--- config.mk ---
export PLATFORM = ihp-sg13g2
export DESIGN_NAME = array_row_sequencer
export DESIGN_NICKNAME = d
export VERILOG_FILES = /design/src/rtl/array_seq_pkg.sv /design/src/rtl/array_seq_timer.sv /design/src/rtl/array_row_sequencer.sv
export SDC_FILE = /design/constraint.sdc
export NUM_CORES = 1
export LEC_CHECK = 0
export BUFFER_PORTS_ARGS = -buffer_cell sg13g2_buf_2
export CAP_MARGIN = 10
export CORE_UTILIZATION = 55
export CTS_CLUSTER_SIZE = 7
export DETAILED_ROUTE_END_ITERATION = 10
export PLACE_DENSITY = 0.81
export SLEW_MARGIN = 40
export SYNTH_ARGS = -nofsm -noshare
export SYNTH_HDL_FRONTEND = slang
export SYNTH_SLANG_ARGS = --single-unit
--- constraint.sdc ---
create_clock -name clk -period 1.25 [get_ports clk]
set_input_delay 0.0625 -clock clk [delete_from_list [all_inputs] [get_ports clk]]
set_output_delay 0.0625 -clock clk [all_outputs]
set_load 0.01 [all_outputs]
--- src/rtl/array_seq_pkg.sv ---
// Shared types and constants for the left-array row sequencer.
// Holds the command opcode encoding, the FSM state type and a small
// helper used to size the setup/pulse timer.
package array_seq_pkg;

  // Command opcodes as they arrive on cmd_op
  localparam logic [1:0] OP_ROW_ENC   = 2'b00;
  localparam logic [1:0] OP_INFER_ENC = 2'b01;
  localparam logic [1:0] OP_CLEAR_ENC = 2'b10;
  localparam logic [1:0] OP_RSVD_ENC  = 2'b11;

  typedef enum logic [1:0] {
    OP_ROW   = OP_ROW_ENC,
    OP_INFER = OP_INFER_ENC,
    OP_CLEAR = OP_CLEAR_ENC,
    OP_RSVD  = OP_RSVD_ENC
  } op_e;

  typedef enum logic [2:0] {
    ST_IDLE  = 3'd0,
    ST_SETUP = 3'd1,
    ST_PULSE = 3'd2,
    ST_HOLD  = 3'd3,
    ST_CLEAR = 3'd4,
    ST_DONE  = 3'd5
  } state_e;

  // Larger of two integers, used for timer width sizing
  function automatic int max2(input int a, input int b);
    return (a > b) ? a : b;
  endfunction

endpackage

--- src/rtl/array_seq_timer.sv ---
// Loadable down-counter for the SETUP and PULSE phase durations.
// Loading value L makes zero assert after L further cycles, so a phase
// of C cycles is obtained by loading C-1 on the edge that enters it.
module array_seq_timer #(
  parameter int W = 3
) (
  input  logic         clk,
  input  logic         rst_n,
  input  logic         load,
  input  logic [W-1:0] load_val,
  output logic         zero
);

  logic [W-1:0] count_q;
  logic [W-1:0] count_d;

  // Next count: load wins, otherwise count down and stick at zero
  always_comb begin
    count_d = count_q;
    if (load) begin
      count_d = load_val;
    end else if (count_q != '0) begin
      count_d = count_q - 1'b1;
    end
  end

  // Counter register, cleared by reset
  always_ff @(posedge clk or negedge rst_n) begin
    if (!rst_n) begin
      count_q <= '0;
    end else begin
      count_q <= count_d;
    end
  end

  assign zero = (count_q == '0);

endmodule

--- src/rtl/array_row_sequencer.sv ---
// Command-driven sequencer for the left array decoder of the Bayesian
// log2 8x8 macro. Drives CWL, adr_full_row, read_out and inference with
// programmable setup/pulse timing; INFER sweeps every word address.
// Optional feature: define ARRAY_SEQ_ABORT_EN to add the abort input,
// which cuts a running ROW/INFER short and reports err with done.
module array_row_sequencer
  import array_seq_pkg::*;
#(
  parameter int Narray    = 2,
  parameter int Nword     = 3,
  parameter int N         = Nword + Narray,
  parameter int SETUP_CYC = 1,
  parameter int PULSE_CYC = 4
) (
  input  logic         clk,
  input  logic         rst_n,
  input  logic         cmd_valid,
  output logic         cmd_ready,
  input  logic [1:0]   cmd_op,
  input  logic [N-1:0] cmd_adr,
`ifdef ARRAY_SEQ_ABORT_EN
  input  logic         abort,
`endif
  output logic         busy,
  output logic         done,
  output logic         err,
  output logic         CWL,
  output logic [N-1:0] adr_full_row,
  output logic         read_out,
  output logic         inference
);

  localparam int TMR_MAX = max2(SETUP_CYC, PULSE_CYC);
  localparam int TMR_W   = $clog2(TMR_MAX + 1);

  localparam logic [TMR_W-1:0] SETUP_LOAD = TMR_W'(SETUP_CYC - 1);
  localparam logic [TMR_W-1:0] PULSE_LOAD = TMR_W'(PULSE_CYC - 1);
  localparam logic [Nword-1:0] WORD_LAST  = {Nword{1'b1}};

  // Control state
  state_e           state_q, state_d;
  op_e              op_q, op_d;
  logic [N-1:0]     row_q, row_d;
  logic [Nword-1:0] widx_q, widx_d;

  // Registered outputs
  logic             cmd_ready_q, cmd_ready_d;
  logic             busy_q, busy_d;
  logic             done_q, done_d;
  logic             err_q, err_d;
  logic             cwl_q, cwl_d;
  logic [N-1:0]     adr_q, adr_d;
  logic             read_out_q, read_out_d;
  logic             inference_q, inference_d;

  // Timer interface and helpers
  logic             tmr_load;
  logic [TMR_W-1:0] tmr_val;
  logic             tmr_zero;
  logic             row_active_d;
  logic             abort_w;

`ifdef ARRAY_SEQ_ABORT_EN
  assign abort_w = abort;
`else
  assign abort_w = 1'b0;
`endif

  array_seq_timer #(
    .W (TMR_W)
  ) u_timer (
    .clk      (clk),
    .rst_n    (rst_n),
    .load     (tmr_load),
    .load_val (tmr_val),
    .zero     (tmr_zero)
  );

  // Next-state logic; outputs are derived from the next state so that
  // every decoder-facing signal comes straight out of a flop.
  always_comb begin
    state_d      = state_q;
    op_d         = op_q;
    row_d        = row_q;
    widx_d       = widx_q;
    tmr_load     = 1'b0;
    tmr_val      = SETUP_LOAD;
    err_d        = 1'b0;

    case (state_q)
      ST_IDLE: begin
        if (cmd_valid) begin
          op_d   = op_e'(cmd_op);
          row_d  = cmd_adr;
          widx_d = '0;
          case (op_e'(cmd_op))
            OP_ROW, OP_INFER: begin
              state_d  = ST_SETUP;
              tmr_load = 1'b1;
              tmr_val  = SETUP_LOAD;
            end
            OP_CLEAR: state_d = ST_CLEAR;
            default: begin
              state_d = ST_DONE;
              err_d   = 1'b1;
            end
          endcase
        end
      end
      ST_SETUP: begin
        if (tmr_zero) begin
          state_d  = ST_PULSE;
          tmr_load = 1'b1;
          tmr_val  = PULSE_LOAD;
        end
      end
      ST_PULSE: begin
        if (tmr_zero) begin
          state_d = ST_HOLD;
        end
      end
      ST_HOLD: begin
        // INFER walks the word index up to its last value without wrapping
        if (op_q == OP_INFER && widx_q != WORD_LAST) begin
          widx_d   = widx_q + 1'b1;
          state_d  = ST_SETUP;
          tmr_load = 1'b1;
          tmr_val  = SETUP_LOAD;
        end else begin
          state_d = ST_DONE;
        end
      end
      ST_CLEAR: state_d = ST_DONE;
      ST_DONE:  state_d = ST_IDLE;
      default:  state_d = ST_IDLE;
    endcase

    // Abort only matters while a row is being driven
    if (abort_w && (state_q == ST_SETUP || state_q == ST_PULSE ||
                    state_q == ST_HOLD)) begin
      state_d  = ST_DONE;
      err_d    = 1'b1;
      tmr_load = 1'b0;
    end

    row_active_d = (state_d == ST_SETUP) || (state_d == ST_PULSE) ||
                   (state_d == ST_HOLD);
    cmd_ready_d  = (state_d == ST_IDLE);
    busy_d       = (state_d != ST_IDLE);
    done_d       = (state_d == ST_DONE);
    cwl_d        = (state_d == ST_PULSE);
    read_out_d   = (state_d == ST_CLEAR);
    inference_d  = row_active_d && (op_d == OP_INFER);
    adr_d        = '0;
    if (row_active_d) begin
      adr_d = (op_d == OP_INFER) ? {row_d[N-1 -: Narray], widx_d} : row_d;
    end
  end

  // Single state/output register bank with asynchronous reset
  always_ff @(posedge clk or negedge rst_n) begin
    if (!rst_n) begin
      state_q     <= ST_IDLE;
      op_q        <= OP_ROW;
      row_q       <= '0;
      widx_q      <= '0;
      cmd_ready_q <= 1'b1;
      busy_q      <= 1'b0;
      done_q      <= 1'b0;
      err_q       <= 1'b0;
      cwl_q       <= 1'b0;
      adr_q       <= '0;
      read_out_q  <= 1'b0;
      inference_q <= 1'b0;
    end else begin
      state_q     <= state_d;
      op_q        <= op_d;
      row_q       <= row_d;
      widx_q      <= widx_d;
      cmd_ready_q <= cmd_ready_d;
      busy_q      <= busy_d;
      done_q      <= done_d;
      err_q       <= err_d;
      cwl_q       <= cwl_d;
      adr_q       <= adr_d;
      read_out_q  <= read_out_d;
      inference_q <= inference_d;
    end
  end

  assign cmd_ready    = cmd_ready_q;
  assign busy         = busy_q;
  assign done         = done_q;
  assign err          = err_q;
  assign CWL          = cwl_q;
  assign adr_full_row = adr_q;
  assign read_out     = read_out_q;
  assign inference    = inference_q;

endmodule
* Yosys cells after proc, flatten, opt, wreduce, memory -nomap -nowiden
Index checks and enable logic that the tools add are counted. Widths: inputs -> output; s select.
Operators by class: add/subtract/negate cells 2, eq/ne operators 14, muxes and demuxes 27, reduce and logical (&&, ||, !) cells 13
Operators with widths (number):
- $mux 3 | 9
- $mux 5 | 3
- $pmux 3 s5 | 1
- $eq 3x2->1 const B | 4
- $pmux 3 s2 | 2
- $eq 3x3->1 const B | 3
- $logic_not 3->1 | 3
- $mux 2 | 4
- $mux 1 | 7
- $eq 2x1->1 const B | 3
- $eq 3x1->1 const B | 2
- $reduce_bool 3->1 | 2
- $add 3x1->3 const B | 1
- $ne 3x3->1 const B | 1
- $pmux 1 s3 | 1
- $reduce_or 3->1 | 1
- $sub 3x1->3 const B | 1
- $eq 2x2->1 const B | 1
- $logic_and 1x1->1 | 2
- $logic_not 2->1 | 1
- $logic_or 1x1->1 | 2
- $reduce_bool 2->1 | 1
- $reduce_or 2->1 | 1
Word-level totals: flip-flop bits (word level) 28, bits of input ports 10, output and inout port bits 12, logic and storage cells 69

* Logic depth before layout (Yosys ltp)
Gate-level depths: netlist of run 1.
word-level depth 9, mapped depth 6

* Cells and area by module
Synthesis of run 1 repeated with hierarchy kept, for this count alone.
Second synthesis, totals: cell total of the unflattened synthesis 117, area, all modules 2309.6 µm²
By module, submodules not included:
- array_row_sequencer | times used 1, cells an instance 102, area each 2044.7 µm²
- array_seq_timer | times used 1, cells an instance 15, area each 264.9 µm²

* Worst setup path before layout of run 1
No wires, ideal clock.
path kind reg2reg, start register state_q[1], end register adr_q[0], in the netlist adr_full_row[0], data arrival time 943 ps, data required time 1127 ps, path slack 184 ps, stages on the path, launching flop included 7, clock period less this slack 1066 ps, cells stage by stage dfrbpq_1 -> nor2_2 -> and3_1 -> buf_8 -> mux2_2 -> nor3_1 -> nor3_2
Between the ends: longest elaborated chain between the ends 6, elaborated cells on any way between the ends 20, those cells by class eq/ne: 8; mux: 9; reduce/logical: 3
Ends and longest elaborated chain:
- start, declared | line array_row_sequencer.sv:41 | state_e state_q, state_d;
- start signal, assigned | line array_row_sequencer.sv:176 | state_q <= state_d;
- $eq 3x3->1 (tied with other cells) | line array_row_sequencer.sv:90 | case (state_q)
- $pmux 3 s5 | line array_row_sequencer.sv:90
- $eq 3x1->1 or $eq 3x2->1 (tied branches) | line array_row_sequencer.sv:146 | row_active_d = (state_d == ST_SETUP) || (state_d == ST_PULSE) ||
- $logic_or 1x1->1 (2 in series) | line array_row_sequencer.sv:146
- $mux 5 * | line array_row_sequencer.sv:155 | if (row_active_d) begin
- via adr_d[0] | line array_row_sequencer.sv:52 | logic [N-1:0] adr_q, adr_d;
- end signal, assigned | line array_row_sequencer.sv:185 | adr_q <= adr_d;
- end, declared | line array_row_sequencer.sv:52
Mark *: on every way through the listed nets, which the timed path passes. The rest lies on a longest branch. A chain may end at the register's enable or synchronous reset.

* Worst setup path in the final report of run 1
start register state_q[1], end register adr_q[1], in the netlist adr_full_row[1]
Between the ends: elaborated cells on any way between the ends 20, those cells by class eq/ne: 8; mux: 9; reduce/logical: 3
RTL lines:
- $logic_not 3->1 | line array_row_sequencer.sv:90
- $mux 5 | line array_row_sequencer.sv:90
- via row_d[1] | line array_row_sequencer.sv:43 | logic [N-1:0] row_q, row_d;
- $mux 3 | line array_row_sequencer.sv:156 | adr_d = (op_d == OP_INFER) ? {row_d[N-1 -: Narray], widx_d} : row_d;
- $mux 5 | line array_row_sequencer.sv:155
- via adr_d[1] | line array_row_sequencer.sv:52
The timed path passes the listed nets, and every way through them passes these cells.

==> results of run 1 <==
## through the flow
| step | area [µm²] | util |
|---|---|---|
| floorplan | 2250 | - |
| global placement | 2450 | 0.640 |
| detailed placement | 2450 | 0.640 |
| CTS | 2500 | 0.652 |
| global route | 2500 | 0.652 |
| finish | 2500 | 0.652 |
## critical path, stage by stage (launching register included)
cell and delay [ns]:
dfrbpq_1 0.25, nor2_2 0.15, and3_1 0.17, buf_2 0.14
mux2_2 0.21, nand2_1 0.04, a21oi_1 0.06
## state kept, by name (all words and copies together), names as in the netlist
signal / cells
busy: 1
u_timer.count_q: 3
adr_full_row: 5
inference: 1
read_out: 1
widx_q: 3
op_q: 2
done: 1
cmd_ready: 1
CWL: 1
err: 1
state_q: 3
row_q: 5
## cell usage after synthesis, types with 3 or more instances
cell type / number
mux2_2: 6
o21ai_1: 8
inv_1: 5
nor3_1: 4
nor2b_1: 4
nand2_1: 13
nand3_1: 5
and2_1: 3
nand2b_1: 4
nor2_1: 6
a21oi_1: 6
dfrbpq_1: 28
and3_1: 3
## metal layers
metal	vias to the layer above	GRT usage	part of all wire
Metal5	-	0	0
Metal4	0	0	0.027
Metal3	19	0.0805	0.41
Metal2	380	0.144	0.56
Metal1	474	-	-
## area by class of cell
| type | instances | area (µm²) | share of cell area |
|---|---|---|---|
| sequential | 28 | 1370 | 0.549 |
| timing repair buffer | 27 | 236 | 0.0945 |
| inverter | 7 | 41.7 | 0.0167 |
| multi-input combinational | 78 | 802 | 0.321 |
| clock buffer | 5 | 45.4 | 0.0182 |
## report_power, final
group / internal (mW) / total, mW / switching, mW
combinational: 0.396 / 0.783 / 0.387
sequential: 1.66 / 1.78 / 0.116
clock: 0.0804 / 0.239 / 0.159
total: 2.14 / 2.80 / 0.661
## worst min-delay path by stage
stage	startpoint	end	depth (start not counted)
floorplan	cmd_op[0]	err$_DFF_PN0_	1
global placement	cmd_adr[0]	row_q[0]$_DFF_PN0_	3
detailed placement	cmd_op[0]	err$_DFF_PN0_	2
CTS	cmd_op[0]	err$_DFF_PN0_	2
global route	cmd_op[0]	err$_DFF_PN0_	2
finish	cmd_op[0]	err$_DFF_PN0_	2
## cells by family (layout without fill, tap and decap cells)
family	after synthesis	in the layout
buf+inv	9	39
simple gates	53	53
compound gates	17	17
flops	28	28
mux	8	8
==> results.json, run 1 <==
{
  "status": "completed",
  "finClkSkew_ns": 0.00596,
  "final_nets": 157,
  "yosysWarnings": 1,
  "crit_end": "adr_full_row[1]$_DFF_PN0_",
  "synth_xor_area_frac": 0,
  "cts-root-buf": "buf_2",
  "tap_cells": 0,
  "synth-simple-area-share": 0.215,
  "antenna_left": 0,
  "syn-cell-area_mm2": 0.00225,
  "place.gp.congestion": 0.455,
  "cts_inserted_buffers": 5,
  "synth_nets": 125,
  "layout-drive-gt1-share": 0.276,
  "dieArea_mm2": 0.00980,
  "drtPass1Iterations": 4,
  "synth_compound_area_frac": 0.0716,
  "final_cell_mix": "28 x dfrbpq_1, 27 x buf_2, 13 x nand2_1",
  "wl_metal2_mm": 1.85,
  "clock_latency_ns": 0.20,
  "row_count": 16,
  "cp_max_fo": 8,
  "grt_remaining_overflow": 0,
  "required_ns": 1.33,
  "drcViolationCount": 0,
  "dp_cells": 140,
  "whs_ns": 0.0369,
  "post-route-period-util": 0.907,
  "pre_cts_ws_ns": 0.139,
  "power.density_mw_per_mm2": 1120,
  "place_hpwl_mm": 2.63,
  "vias": 873,
  "fin_ws_ns": 0.116,
  "cp.arrival_ns": 1.22,
  "ctsHoldBuffers": 0,
  "period_minus_slack_ns": 1.13,
  "synth_area_leader_cell": "dfrbpq_1",
  "grtUsageTotal": 0.0541,
  "cap_violations": 0,
  "grt_pass1_wl_mm": 5.76,
  "grt_max_degree": 9,
  "area_delta_synth_final_pct": 10.8,
  "clock-sinks": 28,
  "fin_tns_setup_ns": 0,
  "initial_core_util": 0.588,
  "port_buffers": 21,
  "dr_wl_metal4_um": 90,
  "tightest_slew_ns": 0.218,
  "coreArea_mm2": 0.00383,
  "ctsResizeCount": 0,
  "cts_tree": "done",
  "io_pins": 22,
  "r2r-start": "state_q[1]$_DFF_PN0_",
  "slew_violations": 0,
  "n_antenna_cell": 0,
  "relSlewSlack": 0.913,
  "startpoint_type": "register",
  "synth-seq-area-share": 0.609,
  "ctsLongestPathBuffers": 2,
  "r2r_end": "adr_full_row[1]$_DFF_PN0_",
  "rsz0062_at_grt": "no",
  "setup_viol": 0,
  "avgSynthCellArea_um2": 19.6,
  "nFillCells": 201,
  "wl_metal3_mm": 1.37,
  "synth_flop_cell": "dfrbpq_1",
  "power_leakage_nw": 95.8,
  "max-vdd-ir-drop_mv": 7.28,
  "startpoint": "state_q[1]$_DFF_PN0_",
  "cts-htree-levels": 2,
  "synth_cells": 115,
  "synth_mux_area_frac": 0.0692,
  "fp.dieH_um": 99.0,
  "routed_wl_mm": 3.31,
  "regToRegSetupSlack_ns": 0.12,
  "vias_per_cell": 6.02,
  "cts_setup_buffers": 0,
  "synth_area_leaders": "dfrbpq_1 61%, mux2_2 5.3%, nand2_1 4.2%, o21ai_1 3.2%, a21oi_1 2.4%",
  "final_common_cell": "dfrbpq_1",
  "grt_pass1_vias": 943,
  "worstRegToRegCells": 6,
  "drtIter0Drc": 102,
  "die_width_um": 99.0,
  "synth.top_cell.area_share": 0.609,
  "synth_comb_area_leader": "simple AND/OR/NAND/NOR gates",
  "clock.fmax_ghz": 0.882,
  "finalNonFillerCells": 145,
  "hold_class": "input port to register",
  "routedWlPerCell_um": 22.8,
  "ys_types": 26,
  "critical_path_class": "register to register",
  "timing.final.hold_violations": 0,
  "total_power_mw": 2.80,
  "drv_fanout": 0,
  "clk_pin_slew_ns": 0.07,
  "cp-end-kind": "register",
  "antenna_found_initial": 0,
  "ys_ff_latch": 28
}
(Power assumes the default switching activity.)
==> inputs of run 2 (changes only) <==
CAP_MARGIN = 20   (was 10)
clock period = 1.4 ns   (was 1.25 ns; I/O delays follow)
==> results.json, run 2 (same netlist as run 1, synthesis figures left out) <==
{
  "seq_power_share": 0.630,
  "initial_core_util": 0.588,
  "cp_max_fo": 8,
  "wl_metal2_mm": 1.99,
  "grt_max_degree": 9,
  "grt_pass1_vias": 964,
  "min_path_cells": 3,
  "wl_metal3_mm": 1.48,
  "power.density_mw_per_mm2": 1010,
  "post-route-period-util": 0.873,
  "slew_violations": 0,
  "clock.fmax_ghz": 0.818,
  "highest_layer": "Metal4",
  "drv_fanout": 0,
  "r2r_end": "adr_full_row[1]$_DFF_PN0_",
  "regToRegSetupSlack_ns": 0.18,
  "port_buffers": 21,
  "fin_tns_setup_ns": 0,
  "drcViolationCount": 0,
  "ctsResizeCount": 0,
  "hold_class": "input port to register",
  "drtIter0Drc": 50,
  "p_clk_frac": 0.086,
  "place_hpwl_mm": 2.87,
  "tap_cells": 0,
  "area_delta_synth_final_pct": 11.4,
  "critical_path_class": "register to register",
  "ctsLongestPathBuffers": 2,
  "worstRegToRegCells": 6,
  "period_minus_slack_ns": 1.22,
  "utilization": 0.655,
  "layout-drive-gt1-share": 0.265,
  "relSlewSlack": 0.906,
  "finClkSkew_ns": 0.00413,
  "antenna_found_initial": 0,
  "cts-htree-levels": 2,
  "swShare": 0.244,
  "grt_remaining_overflow": 0,
  "cp-end-kind": "register",
  "tightest_slew_ns": 0.235,
  "worst_hold_path.endpoint": "row_q[0]$_DFF_PN0_",
  "clock_latency_ns": 0.20,
  "clock-sinks": 28,
  "place.gp.congestion": 0.455,
  "timing.final.hold_violations": 0,
  "antenna_left": 0,
  "die_width_um": 99.0,
  "required_ns": 1.49,
  "p_sw_uw": 616,
  "cp.arrival_ns": 1.31,
  "nFillCells": 198,
  "status": "completed",
  "routedWlPerCell_um": 24.7,
  "drtPass1Iterations": 4,
  "cts-root-buf": "buf_2",
  "vias": 946,
  "power_leakage_nw": 94.7,
  "n_antenna_cell": 0,
  "total_power_mw": 2.53,
  "clk_pin_slew_ns": 0.07,
  "p_int_mw": 1.91,
  "row_count": 16,
  "multi_input_area_um2": 802,
  "fp.dieH_um": 99.0,
  "max-vdd-ir-drop_mv": 11.1,
  "cts_tree": "done",
  "cts_inserted_buffers": 5,
  "min_from": "cmd_adr[0]",
  "cap_violations": 0,
  "dr_wl_metal4_um": 158,
  "io_pins": 22,
  "setup_viol": 0,
  "dieArea_mm2": 0.00980,
  "rsz0062_at_grt": "no",
  "startpoint_type": "register",
  "r2r-start": "state_q[1]$_DFF_PN0_",
  "coreArea_mm2": 0.00383,
  "final_cell_mix": "28 x dfrbpq_1, 26 x buf_2, 13 x nand2_1",
  "ctsHoldBuffers": 0,
  "final_nets": 159,
  "routed_wl_mm": 3.63,
  "grt_pass1_wl_mm": 6.02,
  "grtUsageTotal": 0.0590,
  "final_common_cell": "dfrbpq_1",
  "comb_power_share": 0.285,
  "cts_setup_buffers": 0,
  "vias_per_cell": 6.44,
  "register_area_mm2": 0.00137
}
[run 2: changes by cell type in the layout (fill, tap and decap cells not counted)]
cell | before | now
buf_1 | 5 | 8
buf_2 | 27 | 26
[run 2: area by class of cell]
class / count / area share
clock buffers: 5 / 0.0181
inverters: 7 / 0.0166
multi-input cells: 78 / 0.320
flip-flops and latches: 28 / 0.547
repair buffers: 29 / 0.0991
[run 2: power groups by stage]
stage	combinational, mW	sequential (mW)	clock (mW)
final	0.720	1.59	0.216
after CTS	0.724	1.59	0.228
after global placement	0.687	1.60	0
after detailed placement	0.722	1.61	0
after global routing	0.805	1.61	0.253
after floorplan	0.500	1.61	0
[run 2: critical path, stage by stage, from the launching register on]
cell and delay [ns]:
dfrbpq_1 0.26, nor2_2 0.16, and3_1 0.17, buf_1 0.19, mux2_2 0.23, nand2_1 0.04
a21oi_1 0.06
[run 2: metal layers]
metal	GRT usage	up-vias
Metal1	-	479
Metal2	0.158	432
Metal3	0.0866	35
Metal4	0	0
Metal5	0	-
[run 2: how the worst max path moves through the flow]
stage                         startpoint                         to  slack, ns  cells past startpoint
finish              state_q[1]$_DFF_PN0_  adr_full_row[1]$_DFF_PN0_       0.18                      6
global route        state_q[1]$_DFF_PN0_  adr_full_row[1]$_DFF_PN0_        0.1                      6
CTS                 state_q[1]$_DFF_PN0_  adr_full_row[1]$_DFF_PN0_       0.19                      6
detailed placement  state_q[1]$_DFF_PN0_  adr_full_row[1]$_DFF_PN0_       0.21                      6
global placement    state_q[1]$_DFF_PN0_  adr_full_row[1]$_DFF_PN0_       0.28                      6
floorplan           state_q[1]$_DFF_PN0_  adr_full_row[0]$_DFF_PN0_       0.33                      6
[run 2: metrics by stage]
step | setup WS [ns] | area, µm² | hold slack, ns | std cells
final | 0.178 | 2510 | 0.0325 | 147
after global routing | 0.0991 | 2510 | 0.00485 | 147
after CTS | 0.192 | 2510 | 0.0228 | 147
after detailed placement | 0.206 | 2460 | 0.255 | 142
after global placement | 0.277 | 2460 | 0.252 | 142
after floorplan | 0.334 | 2250 | 0.160 | 115
==> inputs of run 3 (changes only) <==
MAX_ROUTING_LAYER = Metal4   (was not set)
==> results.json, run 3 (same netlist as run 1, synthesis figures left out) <==
{
  "status": "completed",
  "regToRegSetupSlack_ns": 0.18,
  "comb_power_share": 0.284,
  "vias_per_cell": 6.42,
  "ctsResizeCount": 0,
  "routedWlPerCell_um": 24.6,
  "worst-path-buf-inv": 1,
  "ctsLongestPathBuffers": 2,
  "slew_violations": 0,
  "startpoint_type": "register",
  "routed_wl_mm": 3.62,
  "drtIter0Drc": 58,
  "grt_pass1_wl_mm": 6.05,
  "coreArea_mm2": 0.00383,
  "cp-end-kind": "register",
  "grt_pass1_vias": 962,
  "vias": 944,
  "drcViolationCount": 0,
  "r2r_end": "adr_full_row[1]$_DFF_PN0_",
  "cap_violations": 0,
  "cts_setup_buffers": 0,
  "total_power_mw": 2.52,
  "drtPass1Iterations": 4,
  "p_int_mw": 1.91,
  "power.density_mw_per_mm2": 1010,
  "cp_max_fo": 8,
  "clk_pin_slew_ns": 0.07,
  "period_minus_slack_ns": 1.22,
  "dpl-instance-area_mm2": 0.00246,
  "clock.fmax_ghz": 0.821,
  "n_antenna_cell": 0,
  "antenna_found_initial": 0,
  "port_buffers": 21,
  "cpLargestDelayFamily": "simple AND/OR/NAND/NOR gates",
  "setup_viol": 0,
  "seq_power_share": 0.630,
  "required_ns": 1.49,
  "power_leakage_nw": 94.7,
  "clock-sinks": 28,
  "cts_tree": "done",
  "cts_inserted_buffers": 5,
  "final_common_cell": "dfrbpq_1",
  "grt_remaining_overflow": 0,
  "area_delta_synth_final_pct": 11.4,
  "max-vdd-ir-drop_mv": 11.1,
  "initial_core_util": 0.588,
  "min_path_cells": 3,
  "rsz0062_at_grt": "no",
  "clock_latency_ns": 0.20,
  "worstRegToRegCells": 6,
  "design_area_mm2": 0.00251,
  "tap_cells": 0,
  "cts-htree-levels": 2,
  "min_from": "cmd_adr[0]",
  "io_pins": 22,
  "finClkSkew_ns": 0.00453,
  "cp.arrival_ns": 1.31,
  "layout-drive-gt1-share": 0.265,
  "worstPathCellList": "nor2_2, and3_1, buf_1, mux2_2, nand2_1, a21oi_1",
  "grtUsageTotal": 0.0822,
  "fp.dieH_um": 99.0,
  "p_sw_uw": 615,
  "p_clk_frac": 0.086,
  "final_cell_mix": "28 x dfrbpq_1, 26 x buf_2, 13 x nand2_1",
  "place_hpwl_mm": 2.87,
  "post-route-period-util": 0.870,
  "row_count": 16,
  "cpPeakStageDelay_ns": 0.26,
  "swShare": 0.244,
  "die_width_um": 99.0,
  "relSlewSlack": 0.907,
  "grt_max_degree": 9,
  "fin_tns_setup_ns": 0,
  "cts-root-buf": "buf_2",
  "place.gp.congestion": 0.560,
  "worst_hold_path.endpoint": "row_q[0]$_DFF_PN0_",
  "dieArea_mm2": 0.00980,
  "hold_class": "input port to register",
  "tightest_slew_ns": 0.234,
  "antenna_left": 0,
  "critical_path_class": "register to register",
  "r2r-start": "state_q[1]$_DFF_PN0_",
  "drv_fanout": 0,
  "timing.final.hold_violations": 0,
  "final_nets": 159,
  "ctsHoldBuffers": 0,
  "cp_slowest_cell": "dfrbpq_1"
}
-- run 3: per-layer routing --
layer	wire length [µm]	part of all wire	GRT usage	up-vias
Metal1	-	-	-	479
Metal2	2010	0.56	0.159	432
Metal3	1470	0.41	0.0866	33
Metal4	139	0.038	0	0
Metal5	0	0	-	-
-- run 3: power by group through the flow --
stage          Clock (mW)  Combinational, mW  Sequential [mW]
3_3_place_gp            0              0.687             1.60
5_1_grt             0.253              0.805             1.61
3_5_place_dp            0              0.722             1.61
2_1_floorplan           0              0.500             1.61
6_report            0.218              0.716             1.59
4_1_cts             0.228              0.724             1.59
-- run 3: final cells by class --
cell class | instances | area [µm²]
Sequential cell | 28 | 1370
Fill cell | 198 | 1320
Multi-Input combinational cell | 78 | 802
Timing Repair Buffer | 29 | 249
Clock buffer | 5 | 45.4
Inverter | 7 | 41.7
-- run 3: worst register-to-register path, stage delays in order, from the launching register on --
cell and delay (ns):
dfrbpq_1 0.26, nor2_2 0.16, and3_1 0.17, buf_1 0.19, mux2_2 0.23, nand2_1 0.04, a21oi_1 0.06
-- run 3: metrics by stage --
step           instances  setup WS (ns)   util  hold WS (ns)
2_1_floorplan        115          0.334      -         0.160
3_3_place_gp         142          0.277  0.643         0.252
3_5_place_dp         142          0.206  0.643         0.255
4_1_cts              147          0.192  0.655        0.0228
5_1_grt              147         0.0943  0.655       0.00485
6_report             147          0.182  0.655        0.0317
-- run 3: how the worst max path moves through the flow --
| stage | start | endpoint | slack (ns) | depth (start not counted) |
|---|---|---|---|---|
| floorplan | state_q[1]$_DFF_PN0_ | adr_full_row[0]$_DFF_PN0_ | 0.33 | 6 |
| global placement | state_q[1]$_DFF_PN0_ | adr_full_row[1]$_DFF_PN0_ | 0.28 | 6 |
| detailed placement | state_q[1]$_DFF_PN0_ | adr_full_row[1]$_DFF_PN0_ | 0.21 | 6 |
| CTS | state_q[1]$_DFF_PN0_ | adr_full_row[1]$_DFF_PN0_ | 0.19 | 6 |
| global route | state_q[1]$_DFF_PN0_ | adr_full_row[1]$_DFF_PN0_ | 0.09 | 6 |
| finish | state_q[1]$_DFF_PN0_ | adr_full_row[1]$_DFF_PN0_ | 0.18 | 6 |
